===== src/rtl/nts_tx_pkg.sv =====
// nts_tx_pkg
//   Shared definitions for the NTS transmit path.
//   - tx_state_t      : dispatcher FSM state encoding
//   - tx_entry_t      : one stream beat {data, keep, last} as held in the output FIFO
//   - bytes_valid     : legal range check for a bytes-in-last-word count (1..8)
//   - keep_from_bytes : byte-enable mask with n leading ones, all ones when n is illegal
package nts_tx_pkg;

  localparam int DATA_W  = 64;
  localparam int KEEP_W  = 8;
  localparam int ENTRY_W = DATA_W + KEEP_W + 1;

  typedef enum logic [2:0] {
    ST_IDLE    = 3'd0,
    ST_READ    = 3'd1,
    ST_DRAIN   = 3'd2,
    ST_RELEASE = 3'd3,
    ST_GAP     = 3'd4
  } tx_state_t;

  typedef struct packed {
    logic [DATA_W-1:0] data;
    logic [KEEP_W-1:0] keep;
    logic              last;
  } tx_entry_t;

  function automatic logic bytes_valid(input logic [3:0] n);
    return (n != 4'd0) && (n <= 4'd8);
  endfunction

  // Byte 0 sits in the top lane, so n valid bytes are the n most significant
  // keep bits. An illegal count falls back to a full word.
  function automatic logic [KEEP_W-1:0] keep_from_bytes(input logic [3:0] n);
    logic [KEEP_W-1:0] k;
    k = 8'hFF;
    if (bytes_valid(n)) begin
      k = 8'hFF << (4'd8 - n);
    end
    return k;
  endfunction

endpackage


===== src/rtl/nts_tx_skid_fifo.sv =====
// nts_tx_skid_fifo
//   Two-entry output buffer between the transmit-buffer read side and the MAC
//   stream. Entry 0 (slot0) is always the head, so the presented beat stays
//   stable until it is popped.
//   Ports:
//     clk, reset_n  : clock, synchronous active-low reset (empties and zeroes)
//     push          : write push_entry this cycle
//     push_entry    : {data, keep, last}
//     pop           : head consumed this cycle (only meaningful while valid)
//     head          : head entry
//     valid         : at least one entry held
//     occupancy     : number of entries held (0..2)
module nts_tx_skid_fifo
  import nts_tx_pkg::*;
#(
  parameter int WIDTH = ENTRY_W
) (
  input  logic             clk,
  input  logic             reset_n,
  input  logic             push,
  input  logic [WIDTH-1:0] push_entry,
  input  logic             pop,
  output logic [WIDTH-1:0] head,
  output logic             valid,
  output logic [1:0]       occupancy
);

  logic [WIDTH-1:0] slot0;
  logic [WIDTH-1:0] slot1;
  logic [1:0]       count;

  // Shift-style storage: a pop moves slot1 forward into slot0. The caller
  // never pushes into a full buffer; such a push is dropped rather than
  // overwriting the entry being presented.
  always_ff @(posedge clk) begin
    if (!reset_n) begin
      slot0 <= '0;
      slot1 <= '0;
      count <= 2'd0;
    end else begin
      case ({push, pop})
        2'b10: begin
          if (count == 2'd0) begin
            slot0 <= push_entry;
            count <= 2'd1;
          end else if (count == 2'd1) begin
            slot1 <= push_entry;
            count <= 2'd2;
          end
        end
        2'b01: begin
          if (count != 2'd0) begin
            slot0 <= slot1;
            count <= count - 2'd1;
          end
        end
        2'b11: begin
          if (count == 2'd2) begin
            slot0 <= slot1;
            slot1 <= push_entry;
          end else begin
            slot0 <= push_entry;
            count <= 2'd1;
          end
        end
        default: begin
        end
      endcase
    end
  end

  assign head      = slot0;
  assign valid     = (count != 2'd0);
  assign occupancy = count;

endmodule


===== src/rtl/nts_tx_mac_dispatcher.sv =====
// nts_tx_mac_dispatcher
//   Reads a finished NTS response packet out of the transmit buffer and
//   streams it to the Ethernet MAC as 64-bit big-endian beats, then hands the
//   buffer back with a one-cycle release pulse.
//   Ports:
//     i_clk, i_reset_n                 : clock, synchronous active-low reset
//     i_dispatch_tx_packet_available   : upstream holds a complete packet
//     i_dispatch_tx_fifo_empty         : every word of the packet has been read
//     o_dispatch_tx_fifo_rd_en         : read one word (data returns next cycle)
//     i_dispatch_tx_fifo_rd_data       : read data, valid the cycle after rd_en
//     i_dispatch_tx_bytes_last_word    : valid bytes in the last word (1..8)
//     o_dispatch_tx_packet_read        : one-cycle release of the upstream packet
//     o_tx_valid/i_tx_ready            : MAC stream handshake
//     o_tx_data/o_tx_keep/o_tx_last    : stream beat; byte 0 in [63:56]
//     o_error                          : sticky bad byte count or overrun
//     o_packets_sent                   : completed packets, wrapping
module nts_tx_mac_dispatcher
  import nts_tx_pkg::*;
#(
  parameter int MAX_WORDS = 256
) (
  input  logic              i_clk,
  input  logic              i_reset_n,
  input  logic              i_dispatch_tx_packet_available,
  input  logic              i_dispatch_tx_fifo_empty,
  output logic              o_dispatch_tx_fifo_rd_en,
  input  logic [DATA_W-1:0] i_dispatch_tx_fifo_rd_data,
  input  logic [3:0]        i_dispatch_tx_bytes_last_word,
  output logic              o_dispatch_tx_packet_read,
  output logic              o_tx_valid,
  input  logic              i_tx_ready,
  output logic [DATA_W-1:0] o_tx_data,
  output logic [KEEP_W-1:0] o_tx_keep,
  output logic              o_tx_last,
  output logic              o_error,
  output logic [31:0]       o_packets_sent
);

  localparam int CNT_W = $clog2(MAX_WORDS + 1);

  tx_state_t  state;
  logic       inflight;
  logic       last_captured;
  logic [CNT_W-1:0] issued;
  logic [CNT_W-1:0] captured;

  tx_entry_t  head;
  tx_entry_t  push_entry;
  logic       head_valid;
  logic [1:0] occupancy;
  logic       pop;
  logic       rd_en;
  logic [2:0] committed;
  logic       overrun;
  logic       capture_last;
  logic       bad_bytes;

  assign pop = head_valid && i_tx_ready;

  // A read is only issued when the word it returns is guaranteed a FIFO slot:
  // words held plus the one in flight, less the beat leaving this cycle, must
  // stay below two. The issue count cap keeps an overlong packet from reading
  // past the word that gets a forced last.
  always_comb begin
    committed = {1'b0, occupancy} + {2'b00, inflight};
    rd_en     = 1'b0;
    if ((state == ST_READ) && !i_dispatch_tx_fifo_empty && !last_captured &&
        (issued < CNT_W'(MAX_WORDS)) && (committed < (3'd2 + {2'b00, pop}))) begin
      rd_en = 1'b1;
    end
  end

  // Capture side. The upstream empty flag in the capture cycle tells us the
  // returning word was the final one. Reaching the word limit without that
  // flag means the packet is too long, so the word is closed off as last.
  always_comb begin
    overrun         = inflight && !i_dispatch_tx_fifo_empty &&
                      (captured == CNT_W'(MAX_WORDS - 1));
    capture_last    = i_dispatch_tx_fifo_empty || overrun;
    bad_bytes       = inflight && i_dispatch_tx_fifo_empty &&
                      !bytes_valid(i_dispatch_tx_bytes_last_word);
    push_entry.data = i_dispatch_tx_fifo_rd_data;
    push_entry.keep = i_dispatch_tx_fifo_empty ?
                      keep_from_bytes(i_dispatch_tx_bytes_last_word) : 8'hFF;
    push_entry.last = capture_last;
  end

  nts_tx_skid_fifo #(
    .WIDTH(ENTRY_W)
  ) u_skid_fifo (
    .clk        (i_clk),
    .reset_n    (i_reset_n),
    .push       (inflight),
    .push_entry (push_entry),
    .pop        (pop),
    .head       (head),
    .valid      (head_valid),
    .occupancy  (occupancy)
  );

  // Packet sequencing. The release pulse is raised on entry to RELEASE so it
  // is visible for exactly that cycle; the sent counter advances as RELEASE
  // ends. GAP guarantees a dead cycle before the next packet is looked at.
  always_ff @(posedge i_clk) begin
    if (!i_reset_n) begin
      state                     <= ST_IDLE;
      inflight                  <= 1'b0;
      last_captured             <= 1'b0;
      issued                    <= '0;
      captured                  <= '0;
      o_dispatch_tx_packet_read <= 1'b0;
      o_error                   <= 1'b0;
      o_packets_sent            <= 32'd0;
    end else begin
      inflight                  <= rd_en;
      o_dispatch_tx_packet_read <= 1'b0;
      if (bad_bytes || overrun) begin
        o_error <= 1'b1;
      end
      if (rd_en) begin
        issued <= issued + CNT_W'(1);
      end
      if (inflight) begin
        captured <= captured + CNT_W'(1);
        if (capture_last) begin
          last_captured <= 1'b1;
        end
      end
      case (state)
        ST_IDLE: begin
          issued        <= '0;
          captured      <= '0;
          last_captured <= 1'b0;
          if (i_dispatch_tx_packet_available) begin
            state <= ST_READ;
          end
        end
        ST_READ: begin
          if (inflight && capture_last) begin
            state <= ST_DRAIN;
          end
        end
        ST_DRAIN: begin
          if (pop && head.last) begin
            state                     <= ST_RELEASE;
            o_dispatch_tx_packet_read <= 1'b1;
          end
        end
        ST_RELEASE: begin
          o_packets_sent <= o_packets_sent + 32'd1;
          state          <= ST_GAP;
        end
        ST_GAP: begin
          state <= ST_IDLE;
        end
        default: begin
          state <= ST_IDLE;
        end
      endcase
    end
  end

  assign o_dispatch_tx_fifo_rd_en = rd_en;
  assign o_tx_valid               = head_valid;
  assign o_tx_data                = head.data;
  assign o_tx_keep                = head.keep;
  assign o_tx_last                = head.last;

endmodule


===== config.mk =====
export PLATFORM = asap7
export DESIGN_NAME = nts_tx_mac_dispatcher
export DESIGN_NICKNAME = d
export VERILOG_FILES = /design/src/rtl/nts_tx_pkg.sv /design/src/rtl/nts_tx_skid_fifo.sv /design/src/rtl/nts_tx_mac_dispatcher.sv
export SDC_FILE = /design/constraint.sdc
export NUM_CORES = 1
export LEC_CHECK = 0
export ABC_AREA = 1
export BUFFER_PORTS_ARGS = -buffer_cell BUFx2_ASAP7_75t_R
export CORE_MARGIN = 1.2
export CORE_UTILIZATION = 62
export CORNER = WC
export DETAILED_ROUTE_END_ITERATION = 10
export GPL_ROUTABILITY_DRIVEN = 1
export GPL_TIMING_DRIVEN = 0
export PLACE_DENSITY = 0.87
export SYNTH_ARGS = -nofsm -noshare
export SYNTH_HDL_FRONTEND = slang
export SYNTH_SLANG_ARGS = --single-unit

===== constraint.sdc =====
# times in ps, capacitances in fF
create_clock -name i_clk -period 620 [get_ports i_clk]
set_input_delay 0 -clock i_clk [delete_from_list [all_inputs] [get_ports i_clk]]
set_output_delay 0 -clock i_clk [all_outputs]
set_load 0.5 [all_outputs]

# After elaboration in Yosys (flattened, before gate mapping)
# Index checks and enable logic that the tools add are counted.
# Widths: inputs -> output; s select.
# totals
output_inout_bits	109
input_bits	73
register_bits	205
# classes
reduce_logical	30
bitwise_logic	1
add_sub_neg	7
shift	1
n_eq_ne	19
magnitude_cmp	3
mux	21
# ops
operator	count
$mux 73	6
$pmux 73 s3	1
$pmux 73 s2	1
$add 32x1->32 const B	1
$add 9x1->9 const B	2
$mux 8	2
$logic_and 1x1->1	12
$pmux 3 s4	1
$ne 2x2->1 const B	5
$eq 9x8->1 const B	1
$lt 9x9->1 const B	1
$mux 3	3
$mux 2	4
$ne 2x1->1 const B	4
$reduce_and 4->1	2
$shl 8x4->8 const A	1
$eq 2x2->1 const B	3
$eq 3x2->1 const B	2
$pmux 2 s3	1
$reduce_and 3->1	2
$eq 2x1->1 const B	2
$le 4x4->1 const B	1
$reduce_and 2->1	2
$reduce_bool 2->1	2
16 further kinds	20

# Logic depth before layout (Yosys ltp)
# Gate-level depths: netlist of run 1.
# depth
depth_word	7
mapped_depth	10
depth_no_buf	9

# Modules after synthesis
# Synthesis of run 1 repeated with hierarchy kept, for this count alone.
# hier_totals
cells_unflattened	1425
area_unflattened_um2	180.136
# by_module_without_submodules
mod	cells_per_inst	n_inst	area_each_um2
nts_tx_skid_fifo	999	1	130.316
nts_tx_mac_dispatcher	426	1	49.820

# Worst setup path before layout of run 1
# No wires, ideal clock.
# synth_timing
kind	flip-flop to flip-flop
from	reg u_skid_fifo.count[0], in the netlist u_skid_fifo.occupancy[0]
to	reg u_skid_fifo.slot0[4], in the netlist u_skid_fifo.head[4]
required_time_ps	590.1
period_less_slack_ps	394.5
setup_ps	29.9
slack_ps	225.5
arrival_ps	364.6
path_stages_with_launch	9
path_cell_list	DFFHQNx1 > AND2x4 > NOR2x2 > INVx2 > NOR2x2 > INVx8 > AND2x2 > AO22x1 > AOI21x1
# synth_between
elab_chain_cells	5
# synth_rtl
element	line	text
start: declaration	nts_tx_skid_fifo.sv:30	logic [1:0] count;
start signal: assignment	nts_tx_skid_fifo.sv:54	count <= count - 2'd1;
$reduce_bool 2->1	nts_tx_skid_fifo.sv:52, nts_tx_skid_fifo.sv:73	
$logic_and 1x1->1	nts_tx_mac_dispatcher.sv:58	assign pop = head_valid && i_tx_ready;
$eq 2x2->1 or $eq 2x1->1 (tied branches)	nts_tx_skid_fifo.sv:41	case ({push, pop})
$ne 2x1->1 (no source line), or another cell as far along	-	
$reduce_and 3->1 (no source line)	-	
end signal: assignment	nts_tx_skid_fifo.sv:44	slot0 <= push_entry;
end signal: assignment	nts_tx_skid_fifo.sv:53	slot0 <= slot1;
end signal: assignment	nts_tx_skid_fifo.sv:59	slot0 <= slot1;
end: declaration	nts_tx_skid_fifo.sv:28	logic [WIDTH-1:0] slot0;
# Several ways; a longest one is shown, not always the timed one.
# A chain may end at the register's enable or synchronous reset.

# Worst setup path after layout of run 1
# layout_timing
from	reg u_skid_fifo.count[0], in the netlist u_skid_fifo.occupancy[0]
to	reg u_skid_fifo.slot0[17], in the netlist u_skid_fifo.head[17]
# The elaborated chain is that of the path after synthesis.

==> out/results.ini, run 1 <==
[synth]
yosysWarningCount = 1
ys_ff_latch = 205
netlist.area_leader.share_pct = 39.6
yosysTopAreaCell = DFFHQNx1
synth_cell_types = 38
syn_avg_cell_area_um2 = 0.124
synth_nets = 1286
synth.area.top_cells = DFFHQNx1 40%, AO21x1 9.3%, AOI21x1 8.0%
synthArstFlopShare_pct = 0
synthCells = 1213
synth_seq_area_share_pct = 39.6
syn_area_um2 = 151
synth_ff_type = DFFHQNx1

[drt]
drt_wl_total_mm = 4.14
wl_per_cell_um = 2.16
vias = 13285
route.detailed.drc = 0
drtIter0Drc = 165
drtPass1Iterations = 4
vias_per_cell = 6.96
ant_nets = 0

[power]
switching_power_uw = 267
p_leak_nw = 2760
p_int_uw = 625
p_clk_share_pct = 25.3
p_comb_share_pct = 31.6
irDropWorstVdd_v = 0.00329
power_switching_share_pct = 29.9
p_per_area_nw_per_um2 = 4500
seq_power_share_pct = 43.1

[clocking]
path_clk_slew_ps = 24
cts.path.max_buffers = 3
clock_latency_ps = 140
clock-sinks = 205
cts_root_buffer = BUFx4
cts_max_level = 1
cts-buffers-inserted = 25
cts_tree = built
cts_setup_buffers = 0

[timing]
setup_viol = 0
finalSetupTns_ps = 0
tightest_slew_ps = 144
min_period_ps = 527
fmax_mhz = 1900
final_hold_viol_count = 0
layout_setup_ws_ps = 93.4
fin_skew_ps = 10.4
rsz0062_at_grt = no
slew_violations = 0
fin_crit_sh_pct = 84.9
relSlewSlack_pct = 55.0

[floorplanning]
rows = 57
die_w_um = 18.0
initial_core_util_pct = 63.0
die_h_um = 18.0
dieArea_um2 = 324
core_area_um2 = 239
io_pins = 182

[status]
status = finished clean

[place]
pre_cts_ws_ps = 172
placed_area_um2 = 167
place_congestion = 0.535
dp.cells = 1508
dp_hpwl_mm = 2.25
portBuffers = 181

[final_layout]
area_delta_synth_final_pct = 32.0
drive_above_1_share_pct = 48.3
seq_area_um2 = 59.8
layout.nets = 1857
stdcell_area_um2 = 199
multi_input_area_um2 = 71.7
final_core_util_pct = 83.2
fillers = 898
antenna_cells = 0
layoutNonFillerInstCount = 1910

[setup_path]
cp.arrival_ps = 647
cp_slowest_stage_delay_ps = 107
cp.required_ps = 741
worstPathCellList = AND2x4, NOR2x2, INVx2, NOR2x2, BUFx6f, NOR2x1, BUFx2, AO21x1, BUFx2, AOI21x1, BUFx2
path_class = reg2reg
slowest_stage = DFFHQNx1
start_kind = flip-flop
end_kind = flip-flop
cp_max_fo = 10
crit_top_cell = BUFx2

[global_route]
track_usage_pct = 13.9
grt_pass1_vias = 12214
grt_max_degree = 13
grt_use_m2_pct = 29.5
grt_util_m4_pct = 3.29
grt-busiest-layer = M3
gr-usage-m3_pct = 31.2
grt_pass1_wl_mm = 5.98
overflow = 0

[min_path]
hold_class = in2reg

[job]
cap_viol_max_count = 0

==> critical path: cells and delay by family (launching register included) <==
family	cells	cell delay [ps]
flip-flops	1	107
buffers and inverters	5	176
AO/OA/AOI/OAI	2	51
AND/OR/NAND/NOR	4	165
==> placed cells by master, fill, tap and decap left out, types with 6 or more instances in the layout <==
cell / synthesis / layout
BUFx2: 110 / 665
DFFHQNx1: 205 / 205
AO21x1: 160 / 160
INVx1: 142 / 142
NOR2x1: 120 / 120
NAND2x1: 109 / 109
AOI21x1: 104 / 104
OA211x2: 66 / 66
AND3x1: 39 / 39
OA21x2: 22 / 22
BUFx8: 0 / 22
AND2x2: 16 / 16
BUFx6f: 15 / 15
OAI21x1: 14 / 14
NAND3x1: 11 / 11
INVx2: 11 / 11
XOR2x2: 8 / 8
OR3x1: 7 / 7
NOR3x1: 6 / 6
BUFx3: 6 / 6
NOR2x2: 6 / 6
==> cell usage after synthesis (2+ instances only) <==
cell and n:
DFFHQNx1 205, AO21x1 160, INVx1 142, NOR2x1 120
BUFx2 110, NAND2x1 109, AOI21x1 104, OA211x2 66
AND3x1 39, OA21x2 22, AND2x2 16, BUFx6f 15
OAI21x1 14, INVx2 11, NAND3x1 11, XOR2x2 8
OR3x1 7, BUFx3 6, NOR2x2 6, NOR3x1 6
AOI211x1 5, BUFx12f 5, OR2x2 4, AND4x1 3
NAND2x2 3, AND2x4 2, AND4x2 2, AO22x1 2
==> routing by layer <==
layer	wire [um]	share of wire (%)
M2	1300	31
M6	0	0
M4	482	12
M5	140	3.4
M3	2210	53
M7	0	0
==> final cells by class <==
| cell class | count | area share [%] |
|---|---|---|
| multi-input cells | 715 | 36.0 |
| flip-flops and latches | 205 | 30.0 |
| repair buffers | 544 | 19.9 |
| plain buffers | 137 | 6.11 |
| inverters | 156 | 3.60 |
| clock buffers | 38 | 2.61 |
| well taps | 114 | 1.67 |
| clock inverters | 1 | 0.0366 |
==> final timing paths <==
check | startpoint | to | slack (ps) | depth (start not counted)
min | i_dispatch_tx_bytes_last_word[3] | u_skid_fifo.slot1[6] | 4 | 6
max reg2reg | u_skid_fifo.occupancy[0] | u_skid_fifo.head[17] | 93 | 11
min reg2reg | u_skid_fifo.slot1[5] | u_skid_fifo.slot1[5] | 78 | 1
max | u_skid_fifo.occupancy[0] | u_skid_fifo.head[17] | 93 | 11
==> flip-flops by register name, summed over array words and instances, names as in the netlist <==
signal	flops
captured	9
inflight	1
issued	9
last_captured	1
o_dispatch_tx_packet_read	1
o_error	1
o_packets_sent	32
state	3
u_skid_fifo.head	73
u_skid_fifo.occupancy	2
u_skid_fifo.slot1	73
==> power groups by stage <==
| stage | Clock (mW) | Combinational (mW) | Sequential [mW] |
|---|---|---|---|
| floorplan | 0 | 0.162 | 0.392 |
| global placement | 0 | 0.216 | 0.394 |
| detailed placement | 0 | 0.219 | 0.395 |
| CTS | 0.222 | 0.266 | 0.384 |
| global route | 0.235 | 0.294 | 0.387 |
| finish | 0.226 | 0.283 | 0.386 |
==> through the flow <==
| stage | hold WS, ps | total power, mW |
|---|---|---|
| CTS | -55.7 | 0.872 |
| floorplan | 18.2 | 0.554 |
| global placement | 60.6 | 0.610 |
| finish | 3.65 | 0.895 |
| detailed placement | 61.7 | 0.613 |
| global route | 3.77 | 0.916 |
==> timing repair <==
| action | CTS | global route |
|---|---|---|
| hold buffers | 310 | 53 |
| endpoints found under the hold margin | 171 | 63 |
| gates resized for setup | 0 | 0 |
==> cell families (layout without fill, tap and decap cells) <==
family	after synthesis	in the layout	synth area share (%)
buffers and inverters	293	876	12.8
XOR/XNOR	9	9	0.957
flip-flops	205	205	39.6
AO/OA/AOI/OAI	375	375	26.0
AND/OR/NAND/NOR	331	331	20.6
Power figures use the tool's default switching activity.
==> inputs of run 2 (changes only) <==
--- a/config.mk
+++ b/config.mk
@@ -8,12 +8,12 @@
 export ABC_AREA = 1
 export BUFFER_PORTS_ARGS = -buffer_cell BUFx2_ASAP7_75t_R
 export CORE_MARGIN = 1.2
-export CORE_UTILIZATION = 62
+export CORE_UTILIZATION = 58
 export CORNER = WC
 export DETAILED_ROUTE_END_ITERATION = 10
 export GPL_ROUTABILITY_DRIVEN = 1
 export GPL_TIMING_DRIVEN = 0
-export PLACE_DENSITY = 0.87
+export PLACE_DENSITY = 0.82
 export SYNTH_ARGS = -nofsm -noshare
 export SYNTH_HDL_FRONTEND = slang
 export SYNTH_SLANG_ARGS = --single-unit
==> constraint.sdc (replaced) <==
# times in ps, capacitances in fF
create_clock -name i_clk -period 510 [get_ports i_clk]
set_input_delay 0 -clock i_clk [delete_from_list [all_inputs] [get_ports i_clk]]
set_output_delay 0 -clock i_clk [all_outputs]
set_load 0.5 [all_outputs]
==> run 2 against run 1 <==
Utilization fell by 4.9 points. Sequential power rose by 21%. Clock power rose by 31%.
==> out/results.ini, run 2 (synthesized netlist as in run 1, its figures left out) <==
[status]
status = finished clean

[floorplanning]
core_area_um2 = 255  ; +6.7%
initial_core_util_pct = 59.0  ; -4.0 points
die_h_um = 18.5  ; +2.9%
rows = 59  ; +3.5%
dieArea_um2 = 343  ; +6.0%
io_pins = 182  ; unchanged
die_w_um = 18.5  ; +2.9%

[final_layout]
antenna_cells = 0  ; unchanged
layout.nets = 1858  ; +0.054%
drive_above_1_share_pct = 48.4  ; +0.11 points
final_cell_mix = 660 x BUFx2, 205 x DFFHQNx1, 160 x AO21x1
area_delta_synth_final_pct = 32.7
layout_commonest_cell = BUFx2
stdcell_area_um2 = 200  ; +0.50%

[setup_path]
cp.required_ps = 510  ; -231 ps
cp.arrival_ps = 485  ; -162 ps
start_kind = flip-flop
path_class = reg2out
end_kind = output port
cp_max_fo = 9  ; -1

[timing]
setup_viol = 0  ; unchanged
tightest_slew_ps = 106  ; -37.5 ps
fin_crit_sh_pct = 95.1
slew_violations = 0  ; unchanged
finalSetupTns_ps = 0  ; unchanged
fmax_mhz = 2060
rsz0062_at_grt = no
relSlewSlack_pct = 66.7  ; +12 points
final_hold_viol_count = 0  ; unchanged
fin_skew_ps = 11.2  ; +0.817 ps
min_period_ps = 485

[global_route]
grt_use_m2_pct = 27.1  ; -2.4 points
grt-busiest-layer = M2
grt_util_m4_pct = 2.77  ; -0.52 points
gr-usage-m3_pct = 26.4  ; -4.8 points
overflow = 0  ; unchanged
grt_max_degree = 13  ; unchanged
track_usage_pct = 12.3  ; -1.6 points
grt_pass1_wl_mm = 5.66  ; -5.4%
grt_pass1_vias = 12000  ; -1.8%

[job]
cap_viol_max_count = 0  ; unchanged

[place]
place_congestion = 0.530  ; -1.0%
portBuffers = 181  ; unchanged
dp_hpwl_mm = 2.26  ; +0.46%
placed_area_um2 = 167  ; about the same

[power]
irDropWorstVdd_v = 0.00354  ; +7.4%
seq_power_share_pct = 42.6  ; -0.5 points
switching_power_uw = 314  ; +18%
p_per_area_nw_per_um2 = 5490  ; +22%
p_comb_share_pct = 30.3  ; -1.3 points
p_leak_nw = 2780  ; +0.73%
power_switching_share_pct = 28.6  ; -1.2 points
p_clk_share_pct = 27.1  ; +1.8 points
p_int_uw = 781  ; +25%

[drt]
drtIter0Drc = 191  ; +16%
route.detailed.drc = 0  ; unchanged
wl_per_cell_um = 1.90  ; -12%
drtPass1Iterations = 4  ; unchanged
drt_wl_total_mm = 3.65  ; -12%
vias_per_cell = 6.54  ; -6.0%
ant_nets = 0  ; unchanged
vias = 12539  ; -5.6%

[clocking]
cts.path.max_buffers = 3  ; unchanged
cts_resized = 0  ; unchanged
cts_max_level = 1  ; unchanged
clock-sinks = 205  ; unchanged
clock_latency_ps = 141  ; about the same
cts-buffers-inserted = 26  ; +4.0%
cts_tree = built
path_clk_slew_ps = 23  ; about the same
cts_root_buffer = BUFx4

[min_path]
hold_class = in2reg

## run 2: cell types whose count changed in the layout (fill, tap and decap cells not counted)
cell,delta
BUFx4f,+7
BUFx2,-5
BUFx8,+2
BUFx6f,+1
INVx3,-1
## run 2: power groups by stage
stage | clock network (mW) | logic (mW) | registers [mW]
floorplan | 0 | 0.196 | 0.477
CTS | 0.298 | 0.320 | 0.467
global placement | 0 | 0.264 | 0.479
finish | 0.297 | 0.333 | 0.468
detailed placement | 0 | 0.266 | 0.480
global route | 0.312 | 0.349 | 0.470
## run 2: final timing paths
kind | depth (start not counted) | to | slack [ps] | from
setup reg to reg | 9 | u_skid_fifo.head[9] | 35 | u_skid_fifo.occupancy[0]
setup / recovery | 8 | o_dispatch_tx_fifo_rd_en | 25 | state[2]
hold reg to reg | 1 | u_skid_fifo.slot1[1] | 78 | u_skid_fifo.slot1[1]
hold / removal | 6 | u_skid_fifo.slot1[6] | 6 | i_dispatch_tx_bytes_last_word[3]
## run 2: through the flow
| stage | std cells | hold WS, ps | setup WS [ps] | utilization [%] | power (mW) |
|---|---|---|---|---|---|
| 2_1_floorplan | 1213 | 18.2 | 115 | - | 0.673 |
| 3_3_place_gp | 1512 | 60.9 | 66.7 | 65.5 | 0.743 |
| 3_5_place_dp | 1512 | 61.9 | 62.0 | 65.5 | 0.745 |
| 4_1_cts | 1868 | -56.3 | 13.1 | 76.8 | 1.08 |
| 5_1_grt | 1918 | 2.18 | 4.17 | 78.3 | 1.13 |
| 6_report | 1918 | 6.24 | 25.1 | 78.3 | 1.10 |
## run 2: metal layers
layer / vias to the layer above / wire, um
M2: 6654 / 1310
M7: - / 0
M3: 730 / 1870
M6: 0 / 0
M1: 5031 / -
M5: 0 / 130
M4: 124 / 343
## run 2: final cells by class
class | count | area, um^2
flip-flops and latches | 205 | 59.8
fillers | 1120 | 55.5
clock buffers | 43 | 6.07
inverters | 156 | 7.16
plain buffers | 137 | 12.2
well taps | 118 | 3.44
multi-input cells | 715 | 71.7
repair buffers | 544 | 39.7
## run 2: worst max-delay path, cell delays in order (launching register included)
cell	delay, ps
DFFHQNx1	85
INVx1	27
NOR2x2	28
NAND2x1	21
INVx2	21
AND4x2	54
BUFx6f	33
AND3x1	42
BUFx2	31
## run 2: timing repair
action | 4_1_cts | 5_1_grt
endpoints found under the hold margin | 172 | 61
setup endpoints to repair | 0 | 11
setup buffers | 0 | 3
hold buffers | 313 | 47
==> inputs of run 3 (changes only) <==
--- a/config.mk
+++ b/config.mk
@@ -5,10 +5,9 @@
 export SDC_FILE = /design/constraint.sdc
 export NUM_CORES = 1
 export LEC_CHECK = 0
-export ABC_AREA = 1
 export BUFFER_PORTS_ARGS = -buffer_cell BUFx2_ASAP7_75t_R
 export CORE_MARGIN = 1.2
-export CORE_UTILIZATION = 58
+export CORE_UTILIZATION = 57
 export CORNER = WC
 export DETAILED_ROUTE_END_ITERATION = 10
 export GPL_ROUTABILITY_DRIVEN = 1
==> run 3 against run 2 <==
Sequential share of layout area is 3.0 points higher. Final cell count is 11% lower. Clock power is 2% lower. Non-clock buffer count is 130 lower. Via count is 7.4% lower. Worst hold slack better by 5.0 ps. Final area is 9.1% lower. Count of clock-buffer cells in the layout is 1 lower. First-iteration DRC count is 8.4% higher. Critical path depth is 2 higher. Wire length is 11% lower. Area after synthesis is 4.5% lower. Critical endpoint is now u_skid_fifo.slot1[56].
==> out/results.ini, run 3 <==
[synth]
yosysTopAreaCell = DFFHQNx1
synth_seq_area_share_pct = 41.5  ; +1.9 points
yosysWarningCount = 1  ; unchanged
synth_cell_types = 33  ; -13%
synth_comb_area_leader = simple AND/OR/NAND/NOR gates
synth_nets = 1223  ; -4.9%
syn_avg_cell_area_um2 = 0.125  ; +0.74%
synth_ff_type = DFFHQNx1
netlist.area_leader.share_pct = 41.5  ; +1.9 points
synth.area.top_cells = DFFHQNx1 42%, OA211x2 13%, NAND2x1 9.5%
synthCells = 1150  ; -5.2%
yosysMostFrequentCell = DFFHQNx1
synth_compound_area_share_pct = 21.1  ; -4.8 points
synth-xor-area-share_pct = 1.90  ; +0.95 points
syn_area_um2 = 144  ; -4.5%
ys_ff_latch = 205  ; unchanged
synth-simple-area-share_pct = 23.5  ; +2.9 points
synthArstFlopShare_pct = 0  ; unchanged
synth_fa_ha_area_share_pct = 0  ; unchanged
synth_commonest_cells = 205 x DFFHQNx1, 157 x NAND2x1, 155 x OA211x2

[floorplanning]
die_w_um = 18.3  ; -1.2%
core_area_um2 = 248  ; -3.0%
dieArea_um2 = 335  ; -2.5%
rows = 58  ; -1.7%
io_pins = 182  ; unchanged
initial_core_util_pct = 58.1  ; -0.90 points
die_h_um = 18.3  ; -1.2%

[timing]
min_period_ps = 492  ; +7.08 ps
fmax_mhz = 2030  ; -1.4%
slew_violations = 0  ; unchanged
final_hold_viol_count = 0  ; unchanged
fin_hold_ws_ps = 11.3  ; +5.05 ps
fin_skew_ps = 10.1  ; -1.16 ps
rsz0062_at_grt = no
tightest_slew_ps = 131  ; +24.8 ps
finalSetupTns_ps = 0  ; unchanged
setup_viol = 0  ; unchanged
fin_crit_sh_pct = 96.5  ; +1.4 points
relSlewSlack_pct = 59.0  ; -7.7 points

[global_route]
grt_max_degree = 13  ; unchanged
grt_pass1_wl_mm = 5.22  ; -7.8%
overflow = 0  ; unchanged
grt_pass1_vias = 10891  ; -9.2%
track_usage_pct = 11.4  ; -0.86 points

[drt]
wl_per_cell_um = 1.91  ; +0.37%
vias = 11608  ; -7.4%
wl_m2_mm = 1.20  ; -8.4%
vias_per_cell = 6.83  ; +4.4%
ant_nets = 0  ; unchanged
route.detailed.drc = 0  ; unchanged
dr_wl_m3_mm = 1.60  ; -14%
drtPass1Iterations = 3  ; -1
wl_m4_um = 327  ; -4.7%
drtIter0Drc = 207  ; +8.4%
drt_wl_total_mm = 3.25  ; -11%

[setup_path]
cp_slowest_stage_delay_ps = 78  ; -7 ps
cp.arrival_ps = 613  ; +128 ps
cp.required_ps = 631  ; +121 ps
start_kind = flip-flop
slowest_stage = DFFHQNx1
path_class = reg2reg
worstPathCellList = BUFx4f, INVx1, OR3x1, AO21x1, BUFx2, BUFx3, BUFx3, NAND2x1, OA211x2, BUFx2
crit_family = buffers and inverters
end_kind = flip-flop
cp_max_fo = 10  ; +1
crit_buf_inv = 6  ; +2

[final_layout]
stdcell_area_um2 = 182  ; -9.1%
area_delta_synth_final_pct = 26.3
layoutNonFillerInstCount = 1700  ; -11%
antenna_cells = 0  ; unchanged
drive_above_1_share_pct = 60.0  ; +12 points
final_cell_mix = 550 x BUFx2, 205 x DFFHQNx1, 157 x NAND2x1
layout.nets = 1642  ; -12%
layout_commonest_cell = BUFx2

[power]
p_per_area_nw_per_um2 = 4210  ; -23%
p_total_uw = 766  ; -30%
irDropWorstVdd_v = 0.00264  ; -25%
p_leak_nw = 2730  ; -1.7%

[clocking]
cts_max_level = 1  ; unchanged
cts_tree = built
clock-sinks = 205  ; unchanged
path_clk_slew_ps = 23  ; about the same
cts_root_buffer = BUFx4
cts-buffers-inserted = 26  ; unchanged
cts.path.max_buffers = 3  ; unchanged
cts_resized = 0  ; unchanged
clock_latency_ps = 140  ; about the same

[place]
dp.cells = 1446  ; -4.4%
dp_hpwl_mm = 2.11  ; -6.3%
portBuffers = 180  ; -0.55%
place_congestion = 0.541  ; +2.2%
placed_area_um2 = 161  ; -4.1%

[status]
status = finished clean

[min_path]
hold_class = in2reg

[job]
cap_viol_max_count = 0  ; unchanged

## run 3: final timing paths
path                                  startpoint                    end  slack (ps)  depth (start not counted)
setup / recovery        u_skid_fifo.occupancy[0]  u_skid_fifo.slot1[56]          18                         10
hold / removal    i_dispatch_tx_fifo_rd_data[23]  u_skid_fifo.slot1[32]          11                          6
setup reg to reg        u_skid_fifo.occupancy[0]  u_skid_fifo.slot1[56]          18                         10
hold reg to reg                        issued[8]              issued[8]          82                          1
## run 3: cell type report
type	count	area, um^2
fillers	1147	65.9
multi-input cells	662	67.0
inverters	123	5.39
flip-flops and latches	205	59.8
plain buffers	160	11.9
clock inverters	1	0.0729
repair buffers	391	28.6
well taps	116	3.38
clock buffers	42	5.86
## run 3: cells by family (layout without fill, tap and decap cells)
group                  Yosys count  count (layout)
AO/OA/AOI/OAI                  271             271
AND/OR/NAND/NOR                374             374
flip-flops                     205             205
XOR/XNOR                        17              17
buffers and inverters          283             717
## run 3: report_power, final
part / total [mW] / switching (mW) / leakage, nW / internal (mW)
clock: 0.292 / 0.129 / 105 / 0.163
combinational: 0.0863 / 0.0362 / 2110 / 0.0480
sequential: 0.388 / 0.00206 / 518 / 0.385
## run 3: worst reg2reg max path, stage by stage (launching register included)
cell and delay [ps]:
DFFHQNx1 78, BUFx4f 42, INVx1 21, OR3x1 51, AO21x1 37, BUFx2 44, BUFx3 51, BUFx3 56
NAND2x1 28, OA211x2 41, BUFx2 26
## run 3: layer usage
| metal | part of all wire [%] | vias to the layer above | track usage, % |
|---|---|---|---|
| M1 | - | 4599 | - |
| M2 | 37 | 6127 | 25.6 |
| M3 | 49 | 740 | 24.1 |
| M4 | 10 | 142 | 2.79 |
| M5 | 3.8 | 0 | 2.84 |
| M6 | 0 | 0 | 0 |
| M7 | 0 | - | 0 |
## run 3: repair_timing
item	in CTS	in global routing
endpoints found under the setup margin	0	9
hold buffers	209	1
endpoints found under the hold margin	149	1
setup buffers	0	1
## run 3: metrics by stage
step	worst slack, ps	util [%]
CTS	3.96	73.3
finish	18.0	73.4
global placement	4.77	64.8
detailed placement	3.89	64.8
floorplan	48.5	-
global route	6.05	73.4
